The PDK used here is ASAP7 with modified .lib files: the timing, capacitance and power values were changed, while the .lef, .gds and wire RC files are unchanged. All results below are for the modified .lib, and differ from what the original PDK gives.

**src/rtl/adder_pkg.sv**
```systemverilog
// Shared definitions for the multi-limb add/subtract sequencer.
package adder_pkg;

  localparam int LIMB_W = 64;

  typedef enum logic [1:0] {
    IDLE = 2'd0,
    RUN  = 2'd1,
    DONE = 2'd2
  } state_e;

  // Width of the limb counter; never narrower than one bit.
  function automatic int cnt_w(input int n);
    return (n > 1) ? $clog2(n) : 1;
  endfunction

endpackage

```
**src/rtl/carry_lookahead_adder_64.sv**
```systemverilog
// 64-bit adder built from 4-bit lookahead groups chained at group level.
module carry_lookahead_adder_64 (
  input  logic [63:0] a_i,
  input  logic [63:0] b_i,
  input  logic        cin_i,
  output logic [63:0] sum_o,
  output logic        cout_o,
  output logic        p_o,
  output logic        g_o
);

  logic [63:0] p, g, c_bit;
  logic [15:0] gp, gg;
  logic [16:0] c_grp;
  logic        blk_g;

  assign p = a_i ^ b_i;
  assign g = a_i & b_i;

  // Group propagate/generate, group carries, and bit carries inside each group.
  always_comb begin
    gp       = '0;
    gg       = '0;
    c_grp    = '0;
    c_bit    = '0;
    blk_g    = 1'b0;
    c_grp[0] = cin_i;
    for (int n = 0; n < 16; n++) begin
      gp[n] = &p[4*n +: 4];
      gg[n] = g[4*n+3]
            | (p[4*n+3] & g[4*n+2])
            | (p[4*n+3] & p[4*n+2] & g[4*n+1])
            | (p[4*n+3] & p[4*n+2] & p[4*n+1] & g[4*n]);
      c_grp[n+1] = gg[n] | (gp[n] & c_grp[n]);
      blk_g      = gg[n] | (gp[n] & blk_g);
      c_bit[4*n] = c_grp[n];
      for (int j = 1; j < 4; j++) begin
        c_bit[4*n+j] = g[4*n+j-1] | (p[4*n+j-1] & c_bit[4*n+j-1]);
      end
    end
  end

  assign sum_o  = p ^ c_bit;
  assign cout_o = c_grp[16];
  assign p_o    = &gp;
  assign g_o    = blk_g;

endmodule

```
**src/rtl/multiword_add_sequencer.sv**
```systemverilog
// Multi-cycle W-bit add/subtract: one shared 64-bit adder, one limb per cycle,
// least-significant limb first, carry held in a register between limbs.
//
// state | meaning
// IDLE  | waiting for a request, in_ready high
// RUN   | adding limb k each cycle
// DONE  | result valid, held until out_ready
module multiword_add_sequencer
  import adder_pkg::*;
#(
  parameter int LIMBS = 4
) (
  input  logic                  clk,
  input  logic                  rst_n,
  input  logic                  in_valid,
  output logic                  in_ready,
  input  logic [LIMB_W*LIMBS-1:0] op_a,
  input  logic [LIMB_W*LIMBS-1:0] op_b,
  input  logic                  op_sub,
  input  logic                  op_cin,
  output logic                  out_valid,
  input  logic                  out_ready,
  output logic [LIMB_W*LIMBS-1:0] result,
  output logic                  cout,
  output logic                  ovf,
  output logic                  zero,
  output logic                  busy
);

  localparam int W  = LIMB_W * LIMBS;
  localparam int KW = cnt_w(LIMBS);
  localparam logic [KW-1:0] K_LAST = KW'(LIMBS - 1);

  state_e          state_q, state_d;
  logic [KW-1:0]   k_q, k_d;
  logic [W-1:0]    a_q, a_d;
  logic [W-1:0]    b_q, b_d;
  logic [W-1:0]    result_q, result_d;
  logic            carry_q, carry_d;
  logic            cout_q, cout_d;
  logic            ovf_q, ovf_d;
  logic            zero_q, zero_d;
  logic            nz_q, nz_d;

  int              limb_base;
  logic [LIMB_W-1:0] add_a, add_b, add_sum;
  logic            add_cout;
  logic            unused_p, unused_g;

  logic accept, last_limb;

  assign limb_base = int'(k_q) * LIMB_W;
  assign add_a     = a_q[limb_base +: LIMB_W];
  assign add_b     = b_q[limb_base +: LIMB_W];
  assign accept    = (state_q == IDLE) && in_valid;
  assign last_limb = (k_q == K_LAST);

  carry_lookahead_adder_64 u_adder (
    .a_i    (add_a),
    .b_i    (add_b),
    .cin_i  (carry_q),
    .sum_o  (add_sum),
    .cout_o (add_cout),
    .p_o    (unused_p),
    .g_o    (unused_g)
  );

  // Next-state logic for the sequencing FSM.
  always_comb begin
    state_d = state_q;
    case (state_q)
      IDLE:    if (in_valid) state_d = RUN;
      RUN:     if (last_limb) state_d = DONE;
      DONE:    if (out_ready) state_d = IDLE;
      default: state_d = IDLE;
    endcase
  end

  // Datapath next values: operand latch on accept, limb update while running.
  always_comb begin
    k_d      = k_q;
    a_d      = a_q;
    b_d      = b_q;
    result_d = result_q;
    carry_d  = carry_q;
    cout_d   = cout_q;
    ovf_d    = ovf_q;
    zero_d   = zero_q;
    nz_d     = nz_q;
    if (accept) begin
      a_d     = op_a;
      b_d     = op_sub ? ~op_b : op_b;
      carry_d = op_sub | op_cin;
      k_d     = '0;
      nz_d    = 1'b0;
    end else if (state_q == RUN) begin
      result_d[limb_base +: LIMB_W] = add_sum;
      carry_d = add_cout;
      nz_d    = nz_q | (|add_sum);
      if (last_limb) begin
        cout_d = add_cout;
        // Operand signs come from the stored (possibly inverted) operands.
        ovf_d  = (a_q[W-1] == b_q[W-1]) && (add_sum[LIMB_W-1] != a_q[W-1]);
        zero_d = ~(nz_q | (|add_sum));
      end else begin
        k_d = k_q + KW'(1);
      end
    end
  end

  // FSM state register.
  always_ff @(posedge clk or negedge rst_n) begin
    if (!rst_n) state_q <= IDLE;
    else        state_q <= state_d;
  end

  // Datapath registers.
  always_ff @(posedge clk or negedge rst_n) begin
    if (!rst_n) begin
      k_q      <= '0;
      a_q      <= '0;
      b_q      <= '0;
      result_q <= '0;
      carry_q  <= 1'b0;
      cout_q   <= 1'b0;
      ovf_q    <= 1'b0;
      zero_q   <= 1'b0;
      nz_q     <= 1'b0;
    end else begin
      k_q      <= k_d;
      a_q      <= a_d;
      b_q      <= b_d;
      result_q <= result_d;
      carry_q  <= carry_d;
      cout_q   <= cout_d;
      ovf_q    <= ovf_d;
      zero_q   <= zero_d;
      nz_q     <= nz_d;
    end
  end

  assign in_ready  = (state_q == IDLE);
  assign out_valid = (state_q == DONE);
  assign busy      = (state_q != IDLE);
  assign result    = result_q;
  assign cout      = cout_q;
  assign ovf       = ovf_q;
  assign zero      = zero_q;

endmodule

```
**config.mk**
```make
export PLATFORM = asap7
export DESIGN_NAME = multiword_add_sequencer
export DESIGN_NICKNAME = d
export VERILOG_FILES = /design/src/rtl/adder_pkg.sv /design/src/rtl/carry_lookahead_adder_64.sv /design/src/rtl/multiword_add_sequencer.sv
export SDC_FILE = /design/constraint.sdc
export NUM_CORES = 2
export LEC_CHECK = 0
export BC_NLDM_LIB_FILES = /design/modified/asap7sc7p5t_AO_RVT_FF_nldm_211120.lib /design/modified/asap7sc7p5t_INVBUF_RVT_FF_nldm_220122.lib /design/modified/asap7sc7p5t_OA_RVT_FF_nldm_211120.lib /design/modified/asap7sc7p5t_SIMPLE_RVT_FF_nldm_211120.lib /design/modified/asap7sc7p5t_SEQ_RVT_FF_nldm_220123.lib
export BUFFER_PORTS_ARGS = -buffer_cell BUFx2_ASAP7_75t_R
export CAP_MARGIN = 20
export CORE_AREA = 1.5 1.5 47.7 47.9
export CORNER = BC
export CTS_CLUSTER_DIAMETER = 25
export DETAILED_ROUTE_END_ITERATION = 7
export DIE_AREA = 0 0 49.2 49.4
export SYNTH_ARGS = -nofsm -noshare
export SYNTH_HDL_FRONTEND = slang
export SYNTH_SLANG_ARGS = --single-unit
```
**constraint.sdc**
```tcl
# times in ps, capacitances in fF
create_clock -name clk -period 1280 [get_ports clk]
set_input_delay 128 -clock clk [delete_from_list [all_inputs] [get_ports clk]]
set_output_delay 128 -clock clk [all_outputs]
set_load 2 [all_outputs]
```
**asap7_excerpts/config.mk**
```make
# Excerpt of asap7/config.mk
# The design's config.mk overrides what is set with ?=.
export DONT_USE_CELLS          = *x1p*_ASAP7* *xp*_ASAP7*
export DONT_USE_CELLS          += SDF* ICG*
export MIN_ROUTING_LAYER       ?= M2
export MIN_CLK_ROUTING_LAYER   ?= M4
export MAX_ROUTING_LAYER       ?= M7
```
**asap7_excerpts/tech.lef**
```lef
# Excerpt of asap7/lef/asap7_tech_1x_201209.lef
LAYER M1
  TYPE ROUTING ;
  DIRECTION VERTICAL ;
  PITCH 0.036 ;
  WIDTH 0.018 ;
END M1
LAYER M2
  TYPE ROUTING ;
  DIRECTION HORIZONTAL ;
  WIDTH 0.018 ;
  PITCH 0.045 0.036 ;
END M2
LAYER M3
  TYPE ROUTING ;
  DIRECTION VERTICAL ;
  PITCH 0.036 ;
  WIDTH 0.018 ;
END M3
LAYER M4
  TYPE ROUTING ;
  DIRECTION HORIZONTAL ;
  PITCH 0.048 ;
  WIDTH 0.024 ;
END M4
LAYER M5
  TYPE ROUTING ;
  DIRECTION VERTICAL ;
  PITCH 0.048 ;
  WIDTH 0.024 ;
END M5
LAYER M6
  TYPE ROUTING ;
  DIRECTION HORIZONTAL ;
  PITCH 0.064 ;
  WIDTH 0.032 ;
END M6
LAYER M7
  TYPE ROUTING ;
  DIRECTION VERTICAL ;
  PITCH 0.064 ;
  WIDTH 0.032 ;
  TYPE ROUTING ;
  DIRECTION VERTICAL ;
END M7
# Excerpt of asap7/lef/asap7sc7p5t_28_R_1x_220121a.lef
SITE asap7sc7p5t
  CLASS CORE ;
  SIZE 0.054 BY 0.270 ;
END asap7sc7p5t
```
**asap7_excerpts/setRC.tcl**
```tcl
# Excerpt of asap7/setRC.tcl
# kohm/um and fF/um, for estimates until the routed wires are extracted.
set_layer_rc -layer M2 -resistance 4.62311E-02 -capacitance 1.84542E-01
set_layer_rc -layer M3 -resistance 3.63251E-02 -capacitance 1.53955E-01
set_layer_rc -layer M4 -resistance 2.03083E-02 -capacitance 1.89434E-01
set_layer_rc -layer M5 -resistance 1.93005E-02 -capacitance 1.71593E-01
set_layer_rc -layer M6 -resistance 1.18619E-02 -capacitance 1.76146E-01
set_layer_rc -layer M7 -resistance 1.25311E-02 -capacitance 1.47030E-01
set_wire_rc -signal -resistance 3.23151E-02 -capacitance 1.73323E-01
set_wire_rc -clock -resistance 5.13971E-02 -capacitance 1.44549E-01
```
**asap7_excerpts/modified/cells.lib**
```liberty
/* Modified .lib (not the original ASAP7 values) */
/* Excerpt of the modified library that the flow read. Cells: for some kinds of gate, the type with
   the most total area after synthesis. Some cells of the worst setup path after layout are
   included. Some of that path's arcs have their delay table, with only the index points near the
   path's slews and loads. Where several tables fit an arc's edges, the slowest sets its delay;
   tables that set no delay on this path are left out. Further tables are examples, with their first
   few index points only. Units and nominal conditions, the same in each file, are given once. Other
   cells, attributes and tables are omitted. */
/* /design/modified/asap7sc7p5t_AO_RVT_FF_nldm_211120.lib (modified) */
library (asap7sc7p5t_AO_RVT_FF_nldm_211120) {
  delay_model : table_lookup;
  capacitive_load_unit (1,ff);
  leakage_power_unit : "1pW";
  time_unit : "1ps";
  voltage_unit : "1V";
  nom_voltage : 0.77;
  lu_table_template (delay_template_7x7_x1) {
    variable_1 : input_net_transition;
    variable_2 : total_output_net_capacitance;
  }
  cell (AO21x1_ASAP7_75t_R) {
    area : 0.08748;
    leakage_power () {
      value : 104.979;
    }
    pin (Y) {
      direction : output;
      function : "(A1 * A2) + (B)";
      timing () {
        related_pin : "B";
        timing_sense : positive_unate;
        timing_type : combinational;
        when : "(!A1 * A2)";
        cell_fall (delay_template_7x7_x1) {
          index_1 ("5, 10, 20");
          index_2 ("1.44, 2.88, 5.76, 11.52");
          values ( \
            "11.1598, 13.6248, 18.1216, 26.8311", \
            "11.8855, 14.3433, 18.8469, 27.5609", \
            "13.2572, 15.7298, 20.2356, 28.9424" \
          );
        }
      }
    }
    pin (A1) {
      direction : input;
      capacitance : 0.483606;
    }
    pin (A2) {
      direction : input;
      capacitance : 0.494655;
    }
    pin (B) {
      direction : input;
      capacitance : 0.494881;
    }
  }
}
/* /design/modified/asap7sc7p5t_INVBUF_RVT_FF_nldm_220122.lib (modified) */
library (asap7sc7p5t_INVBUF_RVT_FF_nldm_211120) {
  lu_table_template (delay_template_7x7_x1) {
    variable_1 : input_net_transition;
    variable_2 : total_output_net_capacitance;
  }
  cell (BUFx2_ASAP7_75t_R) {
    area : 0.0729;
    leakage_power () {
      value : 158.301;
    }
    pin (Y) {
      direction : output;
      function : "A";
    }
    pin (A) {
      direction : input;
      capacitance : 0.502027;
    }
  }
  cell (BUFx6f_ASAP7_75t_R) {
    area : 0.1458;
    pin (Y) {
      direction : output;
      function : "A";
      timing () {
        related_pin : "A";
        timing_sense : positive_unate;
        timing_type : combinational;
        cell_fall (delay_template_7x7_x1) {
          index_1 ("40, 80");
          index_2 ("92.16, 184.32");
          values ( \
            "42.8526, 69.7204", \
            "47.8939, 74.7444" \
          );
        }
      }
    }
    pin (A) {
      direction : input;
      capacitance : 1.15985;
    }
  }
  cell (INVx1_ASAP7_75t_R) {
    area : 0.04374;
    leakage_power () {
      value : 46.315;
    }
    pin (Y) {
      direction : output;
      function : "!A";
      timing () {
        related_pin : "A";
        timing_sense : negative_unate;
        timing_type : combinational;
        cell_rise (delay_template_7x7_x1) {
          index_1 ("5, 10, 20");
          index_2 ("0.72, 1.44");
          values ( \
            "3.65512, 5.04493", \
            "4.69528, 6.22841", \
            "6.1673, 8.20377" \
          );
        }
      }
    }
    pin (A) {
      direction : input;
      capacitance : 0.629019;
    }
  }
}
/* /design/modified/asap7sc7p5t_OA_RVT_FF_nldm_211120.lib (modified) */
library (asap7sc7p5t_OA_RVT_FF_nldm_211120) {
  lu_table_template (delay_template_7x7_x1) {
    variable_1 : input_net_transition;
    variable_2 : total_output_net_capacitance;
  }
  power_lut_template (power_template_7x7_x1) {
    variable_1 : input_transition_time;
    variable_2 : total_output_net_capacitance;
  }
  cell (OA21x2_ASAP7_75t_R) {
    area : 0.10206;
    leakage_power () {
      value : 220.211;
    }
    pin (Y) {
      direction : output;
      function : "(A1 * B) + (A2 * B)";
      timing () {
        related_pin : "B";
        timing_sense : positive_unate;
        timing_type : combinational;
        when : "(A1 * !A2)";
        cell_rise (delay_template_7x7_x1) {
          index_1 ("10, 20");
          index_2 ("1.44, 2.88");
          values ( \
            "13.1968, 15.1598", \
            "14.5773, 16.5375" \
          );
        }
      }
      internal_power () {
        related_pin : "B";
        when : "(!A1 * A2)";
        rise_power (power_template_7x7_x1) {
          index_1 ("5, 10");
          index_2 ("1.44, 2.88, 5.76");
          values ( \
            "0.349338, 0.365505, 0.38352", \
            "0.339845, 0.354939, 0.373912" \
          );
        }
      }
    }
    pin (A1) {
      direction : input;
      capacitance : 0.587439;
    }
    pin (A2) {
      direction : input;
      capacitance : 0.616065;
    }
    pin (B) {
      direction : input;
      capacitance : 0.604505;
    }
  }
}
/* /design/modified/asap7sc7p5t_SIMPLE_RVT_FF_nldm_211120.lib (modified) */
library (asap7sc7p5t_SIMPLE_RVT_FF_nldm_250407) {
  lu_table_template (delay_template_7x7) {
    variable_1 : input_net_transition;
    variable_2 : total_output_net_capacitance;
  }
  power_lut_template (power_template_7x7) {
    variable_1 : input_transition_time;
    variable_2 : total_output_net_capacitance;
  }
  cell (AND2x2_ASAP7_75t_R) {
    area : 0.08748;
    cell_leakage_power : 128.859;
    leakage_power () {
      value : 128.859;
    }
    pin (Y) {
      direction : output;
      function : "(A * B)";
    }
    pin (A) {
      direction : input;
      capacitance : 0.554216;
    }
    pin (B) {
      direction : input;
      capacitance : 0.565471;
    }
  }
  cell (AND4x1_ASAP7_75t_R) {
    area : 0.10206;
    pin (Y) {
      direction : output;
      function : "(A * B * C * D)";
      timing () {
        related_pin : "D";
        timing_sense : positive_unate;
        timing_type : combinational;
        cell_rise (delay_template_7x7) {
          index_1 ("5, 10");
          index_2 ("1.44, 2.88");
          values ( \
            "20.5194, 24.5867", \
            "21.0185, 25.0807" \
          );
        }
      }
    }
    pin (A) {
      direction : input;
      capacitance : 0.644438;
    }
    pin (B) {
      direction : input;
      capacitance : 0.601582;
    }
    pin (C) {
      direction : input;
      capacitance : 0.599869;
    }
    pin (D) {
      direction : input;
      capacitance : 0.617455;
    }
  }
  cell (FAx1_ASAP7_75t_R) {
    area : 0.20412;
    cell_leakage_power : 302.494;
    leakage_power () {
      value : 302.494;
    }
    pin (CON) {
      direction : output;
      function : "(!A * !B) + (!A * !CI) + (!B * !CI)";
      timing () {
        related_pin : "CI";
        timing_sense : negative_unate;
        timing_type : combinational;
        when : "(!A * B)";
        cell_rise (delay_template_7x7) {
          index_1 ("5, 10, 20");
          index_2 ("1.44, 2.88");
          values ( \
            "11.1085, 15.954", \
            "12.0368, 16.9172", \
            "13.9979, 18.8833" \
          );
        }
      }
    }
    pin (SN) {
      direction : output;
      function : "(A * B * !CI) + (A * !B * CI) + (!A * B * CI) + (!A * !B * !CI)";
    }
    pin (A) {
      direction : input;
      capacitance : 2.10458;
    }
    pin (B) {
      direction : input;
      capacitance : 2.30924;
    }
    pin (CI) {
      direction : input;
      capacitance : 1.70083;
    }
  }
  cell (NAND2x1_ASAP7_75t_R) {
    area : 0.08748;
    cell_leakage_power : 86.1669;
    leakage_power () {
      value : 86.1669;
    }
    pin (Y) {
      direction : output;
      function : "(!A) + (!B)";
      timing () {
        related_pin : "A";
        timing_sense : negative_unate;
        timing_type : combinational;
        cell_fall (delay_template_7x7) {
          index_1 ("10, 20");
          index_2 ("0.72, 1.44");
          values ( \
            "5.15611, 6.47166", \
            "6.02876, 7.54627" \
          );
        }
      }
      internal_power () {
        related_pin : "B";
        rise_power (power_template_7x7) {
          index_1 ("5, 10");
          index_2 ("0.72, 1.44");
          values ( \
            "0.32633, 0.356784", \
            "0.297632, 0.324054" \
          );
        }
      }
    }
    pin (A) {
      direction : input;
      capacitance : 1.03582;
    }
    pin (B) {
      direction : input;
      capacitance : 1.03733;
    }
  }
  cell (NOR2x1_ASAP7_75t_R) {
    area : 0.08748;
    cell_leakage_power : 87.1585;
    leakage_power () {
      value : 87.1585;
    }
    pin (Y) {
      direction : output;
      function : "(!A * !B)";
      timing () {
        related_pin : "A";
        timing_sense : negative_unate;
        timing_type : combinational;
        cell_rise (delay_template_7x7) {
          index_1 ("5, 10");
          index_2 ("0.72, 1.44, 2.88");
          values ( \
            "3.77544, 4.82658, 6.88248", \
            "4.45359, 5.53828, 7.60447" \
          );
        }
      }
    }
    pin (A) {
      direction : input;
      capacitance : 0.784397;
    }
    pin (B) {
      direction : input;
      capacitance : 0.795017;
    }
  }
  cell (OR2x2_ASAP7_75t_R) {
    area : 0.08748;
    cell_leakage_power : 200.782;
    leakage_power () {
      value : 200.782;
    }
    pin (Y) {
      direction : output;
      function : "(A) + (B)";
    }
    pin (A) {
      direction : input;
      capacitance : 0.522448;
    }
    pin (B) {
      direction : input;
      capacitance : 0.520558;
    }
  }
  cell (OR5x1_ASAP7_75t_R) {
    area : 0.11664;
    pin (Y) {
      direction : output;
      function : "(A) + (B) + (C) + (D) + (E)";
      timing () {
        related_pin : "D";
        timing_sense : positive_unate;
        timing_type : combinational;
        cell_fall (delay_template_7x7) {
          index_1 ("5, 10");
          index_2 ("0.72, 1.44");
          values ( \
            "19.8499, 21.8817", \
            "20.4472, 22.4803" \
          );
        }
      }
    }
    pin (A) {
      direction : input;
      capacitance : 0.516279;
    }
    pin (B) {
      direction : input;
      capacitance : 0.475455;
    }
    pin (C) {
      direction : input;
      capacitance : 0.473631;
    }
    pin (D) {
      direction : input;
      capacitance : 0.474001;
    }
    pin (E) {
      direction : input;
      capacitance : 0.511101;
    }
  }
  cell (TIEHIx1_ASAP7_75t_R) {
    area : 0.04374;
    cell_leakage_power : 1.79023;
    leakage_power () {
      value : 1.79023;
    }
    pin (H) {
      direction : output;
      function : "1";
    }
  }
  cell (XOR2x2_ASAP7_75t_R) {
    area : 0.16038;
    cell_leakage_power : 261.815;
    leakage_power () {
      value : 261.815;
    }
    pin (Y) {
      direction : output;
      function : "(A * !B) + (!A * B)";
      timing () {
        related_pin : "B";
        timing_sense : non_unate;
        timing_type : combinational;
        cell_rise (delay_template_7x7) {
          index_1 ("5, 10, 20");
          index_2 ("1.44, 2.88");
          values ( \
            "12.8284, 14.2422", \
            "13.7117, 15.1296", \
            "15.3102, 16.7269" \
          );
        }
      }
    }
    pin (A) {
      direction : input;
      capacitance : 0.697078;
    }
    pin (B) {
      direction : input;
      capacitance : 0.757218;
    }
  }
}
/* /design/modified/asap7sc7p5t_SEQ_RVT_FF_nldm_220123.lib (modified) */
library (asap7sc7p5t_SEQ_RVT_FF_nldm_220123) {
  lu_table_template (delay_template_7x7) {
    variable_1 : input_net_transition;
    variable_2 : total_output_net_capacitance;
  }
  power_lut_template (passive_power_template_7x1) {
    variable_1 : input_transition_time;
  }
  cell (DFFASRHQNx1_ASAP7_75t_R) {
    area : 0.37908;
    leakage_power () {
      value : 345.115;
    }
    pin (QN) {
      direction : output;
      function : "IQN";
      timing () {
        related_pin : "CLK";
        timing_sense : non_unate;
        timing_type : rising_edge;
        cell_fall (delay_template_7x7) {
          index_1 ("10, 20");
          index_2 ("11.52, 23.04");
          values ( \
            "41.8723, 57.6663", \
            "43.4696, 59.2606" \
          );
        }
      }
    }
    pin (CLK) {
      direction : input;
      capacitance : 0.508184;
      internal_power () {
        when : "(!D * !RESETN * !SETN * !QN)";
        rise_power (passive_power_template_7x1) {
          index_1 ("5, 10, 20");
          values ( \
            "0.438195, 0.431855, 0.425713" \
          );
        }
      }
    }
    pin (D) {
      direction : input;
      capacitance : 0.629663;
    }
    pin (RESETN) {
      direction : input;
      capacitance : 0.810938;
    }
    pin (SETN) {
      direction : input;
      capacitance : 1.1761;
    }
    ff (IQN,IQNN) {
      clear : "!SETN";
      clocked_on : "CLK";
      next_state : "!D";
      preset : "!RESETN";
    }
  }
}
```
The following results are with the modified .lib, not the original.
Use of the excerpt's cells after synthesis --
Instances and area:
- DFFASRHQNx1 | number 777, total area 294.545 um^2
- NAND2x1 | number 569, total area 49.776 um^2
- OA21x2 | number 446, total area 45.519 um^2
- AO21x1 | number 497, total area 43.478 um^2
- XOR2x2 | number 169, total area 27.104 um^2
- BUFx2 | number 322, total area 23.474 um^2
- INVx1 | number 511, total area 22.351 um^2
- NOR2x1 | number 250, total area 21.870 um^2
- AND2x2 | number 180, total area 15.746 um^2
- FAx1 | number 48, total area 9.798 um^2
- OR2x2 | number 62, total area 5.424 um^2
- AND4x1 | number 16, total area 1.633 um^2
- BUFx6f | number 6, total area 0.875 um^2
- OR5x1 | number 5, total area 0.583 um^2
- TIEHIx1 | number 1, total area 0.044 um^2
- other types (23) | number 564, total area 73.512 um^2
- all cells | number 4423, total area 635.732 um^2

Worst setup path after layout, arc by arc --
Extracted parasitics: loads include the wires, and delays are computed at the effective capacitance, not at the whole load.
Start of the path: path kind register to register, clock arrival at the launching flip-flop 51.3 ps
Arcs:
- DFFASRHQNx1 | timing arc CLK to QN, edges rise to fall, wire delay to the input 0.0 ps, slew at the input 10.1 ps, fanout 23, load 21.50 fF, arc delay 54.2 ps, output arrival 105.5 ps
- BUFx6f | timing arc A to Y, edges fall to fall, wire delay to the input 2.8 ps, slew at the input 70.6 ps, fanout 114, load 105.67 fF, arc delay 26.9 ps, output arrival 135.2 ps
- BUFx3 | timing arc A to Y, edges fall to fall, wire delay to the input 99.3 ps, slew at the input 311.1 ps, fanout 71, load 59.35 fF, arc delay 55.4 ps, output arrival 289.8 ps
- OA211x2 | timing arc A2 to Y, edges fall to fall, wire delay to the input 34.9 ps, slew at the input 134.0 ps, fanout 1, load 0.74 fF, arc delay 36.5 ps, output arrival 361.2 ps
- AO21x1 | timing arc B to Y, edges fall to fall, wire delay to the input 0.1 ps, slew at the input 9.2 ps, fanout 3, load 4.94 fF, arc delay 17.1 ps, output arrival 378.4 ps
- XOR2x2 | timing arc B to Y, edges fall to rise, wire delay to the input 0.5 ps, slew at the input 19.6 ps, fanout 1, load 0.79 fF, arc delay 14.6 ps, output arrival 393.5 ps
- AND4x1 | timing arc D to Y, edges rise to rise, wire delay to the input 0.1 ps, slew at the input 3.9 ps, fanout 1, load 2.05 fF, arc delay 21.9 ps, output arrival 415.5 ps
- OA21x2 | timing arc B to Y, edges rise to rise, wire delay to the input 0.6 ps, slew at the input 15.9 ps, fanout 2, load 1.29 fF, arc delay 13.8 ps, output arrival 429.9 ps
- AND2x2 | timing arc A to Y, edges rise to rise, wire delay to the input 0.1 ps, slew at the input 6.4 ps, fanout 2, load 1.88 fF, arc delay 13.1 ps, output arrival 443.1 ps
- OA21x2 | timing arc A1 to Y, edges rise to rise, wire delay to the input 0.4 ps, slew at the input 8.4 ps, fanout 1, load 0.92 fF, arc delay 12.2 ps, output arrival 455.7 ps
- NOR2x1 | timing arc B to Y, edges rise to fall, wire delay to the input 0.1 ps, slew at the input 5.5 ps, fanout 1, load 1.77 fF, arc delay 4.6 ps, output arrival 460.4 ps
- FAx1 | timing arc CI to CON, edges fall to rise, wire delay to the input 0.1 ps, slew at the input 7.4 ps, fanout 1, load 2.20 fF, arc delay 14.1 ps, output arrival 474.6 ps
- (+2 left out)
- FAx1 | timing arc A to SN, edges rise to rise, wire delay to the input 0.1 ps, slew at the input 11.5 ps, fanout 5, load 9.09 fF, arc delay 73.7 ps, output arrival 566.4 ps
- INVx1 | timing arc A to Y, edges rise to fall, wire delay to the input 5.8 ps, slew at the input 125.2 ps, fanout 1, load 0.63 fF, arc delay 8.7 ps, output arrival 581.0 ps
- OR4x1 | timing arc C to Y, edges fall to fall, wire delay to the input 0.0 ps, slew at the input 14.4 ps, fanout 1, load 1.11 fF, arc delay 18.0 ps, output arrival 599.0 ps
- INVx1 | timing arc A to Y, edges fall to rise, wire delay to the input 0.1 ps, slew at the input 8.9 ps, fanout 1, load 0.65 fF, arc delay 4.3 ps, output arrival 603.5 ps
- AND5x1 | timing arc E to Y, edges rise to rise, wire delay to the input 0.1 ps, slew at the input 4.8 ps, fanout 1, load 0.97 fF, arc delay 25.2 ps, output arrival 628.7 ps
- AND5x1 | timing arc E to Y, edges rise to rise, wire delay to the input 0.1 ps, slew at the input 13.1 ps, fanout 1, load 1.37 fF, arc delay 26.9 ps, output arrival 655.7 ps
- NAND2x1 | timing arc A to Y, edges rise to fall, wire delay to the input 0.2 ps, slew at the input 14.7 ps, fanout 1, load 0.75 fF, arc delay 5.6 ps, output arrival 661.5 ps
- OR5x1 | timing arc D to Y, edges fall to fall, wire delay to the input 0.1 ps, slew at the input 6.5 ps, fanout 1, load 0.74 fF, arc delay 20.1 ps, output arrival 681.6 ps
- OR5x1 | timing arc E to Y, edges fall to fall, wire delay to the input 0.1 ps, slew at the input 7.2 ps, fanout 1, load 0.63 fF, arc delay 20.1 ps, output arrival 701.8 ps
- OR5x1 | timing arc E to Y, edges fall to fall, wire delay to the input 0.0 ps, slew at the input 6.9 ps, fanout 1, load 0.93 fF, arc delay 20.9 ps, output arrival 722.8 ps
- NOR2x1 | timing arc A to Y, edges fall to rise, wire delay to the input 0.1 ps, slew at the input 8.1 ps, fanout 2, load 1.82 fF, arc delay 5.8 ps, output arrival 728.6 ps
- AO21x2 | timing arc A2 to Y, edges rise to rise, wire delay to the input 0.2 ps, slew at the input 8.4 ps, fanout 1, load 0.70 fF, arc delay 9.6 ps, output arrival 738.4 ps
End of the path: data arrival time 738.4 ps, required time 1323.2 ps, setup slack 584.8 ps

The following results are with the modified .lib, not the original.
==> impl_metrics.env <==
export IMPL_synth_commonest_cells="DFFASRHQNx1, NAND2x1, INVx1"
export IMPL_initial_core_util_pct=29.82
export IMPL_grt_pass1_wl_mm=28.13
export IMPL_synth_adder_area_share_pct=2.181
export IMPL_post_synth_and_or_nand_nor_area_fraction_pct=15.96
export IMPL_drc=0
export IMPL_antenna_cells=0
export IMPL_cts_buffers=49
export IMPL_postRouteAntennaNets=0
export IMPL_ys_seq_area_share_pct=46.33
export IMPL_h_tree_depth=2
export IMPL_yosys_warnings=1
export IMPL_synthXorXnorAreaFrac_pct=7.977
export IMPL_relSlewSlack_pct=0.009775
export IMPL_drt_iter0_drc=1175
export IMPL_crit_family="simple AND/OR/NAND/NOR gates"
export IMPL_nets=6266
export IMPL_fp_dieArea_mm2=0.002430
export IMPL_setup_viol=0
export IMPL_yosysMostFrequentCell="DFFASRHQNx1"
export IMPL_crit_path_start_kind="flop"
export IMPL_grtUsageTotal_pct=9.756
export IMPL_hpwl_mm=15.63
export IMPL_firstDrtPassIters=6
export IMPL_port_buffers=779
export IMPL_grt_max_degree=157
export IMPL_clk_pin_slew_worst_paths_ps=10
export IMPL_gp_congestion=0.5773
export IMPL_dieWidth_um=49.20
export IMPL_core_mm2=0.002132
export IMPL_hold_viol=0
export IMPL_netlist_area_um2=635.7
export IMPL_clock_sinks=777
export IMPL_path_buf_inv=5
export IMPL_synthFlopType="DFFASRHQNx1"
export IMPL_end_kind="flop"
export IMPL_hp_class="reg -> reg"
export IMPL_dr_wl_m4_mm=3.026
export IMPL_clockBufferDepth=3
export IMPL_synth_comb_area_leader="compound AO/OA/AOI/OAI gates"
export IMPL_fin_setup_tns_ps=0
export IMPL_cts_setup_buffers=0
export IMPL_cts_tree="done"
export IMPL_drv_slew=0
export IMPL_slowest_delay_ps=74
export IMPL_postSynthAreaPerCell_um2=0.1437
export IMPL_m2_length_mm=8.250
export IMPL_clk_latency_ps=56
export IMPL_synthTopCellsByArea="DFFASRHQNx1, NAND2x1, OA21x2"
export IMPL_vias_per_cell=7.453
export IMPL_clock_skew_ps=9.180
export IMPL_grt_pass1_vias=38580
export IMPL_die_h_um=49.40
export IMPL_num_vias=45930
export IMPL_synth_compound_area_share_pct=19.40
export IMPL_synth_top_cell_area_share_pct=46.33
export IMPL_crit_slowest_cell="FAx1"
export IMPL_area_delta_synth_final_pct=16.85
export IMPL_synth_area_leader_cell="DFFASRHQNx1"
export IMPL_ys_types=38
export IMPL_drv_cap=0
export IMPL_fin_crit_ps=695.2
export IMPL_ctsRootBufferMaster="BUFx16f"
export IMPL_postCtsHoldBufs=0
export IMPL_crit_path_max_fanout=114
export IMPL_synth_cells=4423
export IMPL_worstSetupPathType="reg -> reg"
export IMPL_wl_m3_mm=8.442
export IMPL_rsz0062_at_grt="no"
export IMPL_ys_ff_latch=777
export IMPL_critPathArrivalTime_ps=738
export IMPL_timing_fmax_mhz=1438
export IMPL_io_pin_count=780
export IMPL_ctsResizeCount=0
export IMPL_cp_required_ps=1323
export IMPL_num_rows=171
export IMPL_fin_crit_sh_pct=54.32
export IMPL_post_drt_wl_per_cell_um=3.337
export IMPL_grt_overflow=0
export IMPL_ys_async_sr_fraction_pct=100.0
export IMPL_tightest_slew_ps=320.0
export IMPL_wl_mm=20.56
export IMPL_status="completed"
export IMPL_layout_drive_gt1_share_pct=37.41
-- path summary, 6_finish.rpt --
| kind | from | end | slack [ps] | depth (start not counted) |
|---|---|---|---|---|
| worst max register to register | k_q[0] | zero | 585 | 25 |
| worst max-delay path | k_q[0] | zero | 585 | 25 |
| worst min-delay path | b_q[203] | b_q[203] | 22 | 1 |
| min in group asynchronous | rst_n | result[27] | 80 | 1 |
| max in group asynchronous | rst_n | a_q[82] | 908 | 4 |
| worst min register to register | b_q[203] | b_q[203] | 22 | 1 |
-- state kept, by name, summed over array words and instances, names as in the netlist --
name / cells
b_q: 256
k_q: 2
state_q: 2
carry_q: 1
result: 256
a_q: 256
zero: 1
cout: 1
nz_q: 1
ovf: 1
-- per-stage QoR --
| stage | utilization [%] | instance area [um2] | hold WS (ps) | cells | setup WS (ps) |
|---|---|---|---|---|---|
| after floorplan | - | 669.7 | 20.56 | 5199 | 787.3 |
| after global placement | 33.50 | 714.0 | 21.77 | 6071 | 672.4 |
| final | 34.85 | 742.9 | 22.09 | 6162 | 584.8 |
| after global routing | 34.85 | 742.9 | 22.65 | 6162 | 583.1 |
| after CTS | 34.78 | 741.5 | 22.22 | 6158 | 660.7 |
| after detailed placement | 33.53 | 714.7 | 22.09 | 6073 | 668.9 |
-- layout by cell type, fill, tap and decap left out, types with 11 or more instances in the layout --
master and n:
MAJx2 31, OA211x2 167, OA21x2 446, BUFx2 777, OA22x2 13, BUFx6f 13
TIEHIx1 777, DFFASRHQNx1 777, OR2x2 62, XNOR2x2 145, BUFx4f 11, AO211x2 14
BUFx3 25, NOR2x1 250, INVx1 510, XOR2x2 169, OAI21x1 39, AOI21x1 19
AND2x2 180, AO21x1 497, BUFx24 45, AND3x1 45, NAND2x1 568, FAx1 48
BUFx16f 18, AND4x1 16
-- area by class of cell --
type | instances | area [um2]
Sequential cell | 777 | 294.5
Fill cell | 9987 | 1389
Clock inverter | 12 | 1.618
Timing Repair Buffer | 823 | 63.04
Inverter | 512 | 22.42
Tap cell | 428 | 12.48
Clock buffer | 73 | 25.21
Tie cell | 777 | 33.99
Multi-Input combinational cell | 2760 | 289.6
-- per-layer routing --
metal	part of all wire, %	GRT usage, %
M4	15	4.702
M3	41	16.69
M7	0.073	0.06347
M2	40	24.68
M5	4.0	2.335
M6	0	0
-- cells by family after synthesis --
logic type	after synthesis
flops	777
other cells	1
buf+inv	885
compound gates	1213
simple gates	1152
fa+ha+maj	79
xor+xnor	316
Power is left out: the tool's default activity adds up to more than one toggle a clock period on the data nets, which glitch-free logic cannot reach.
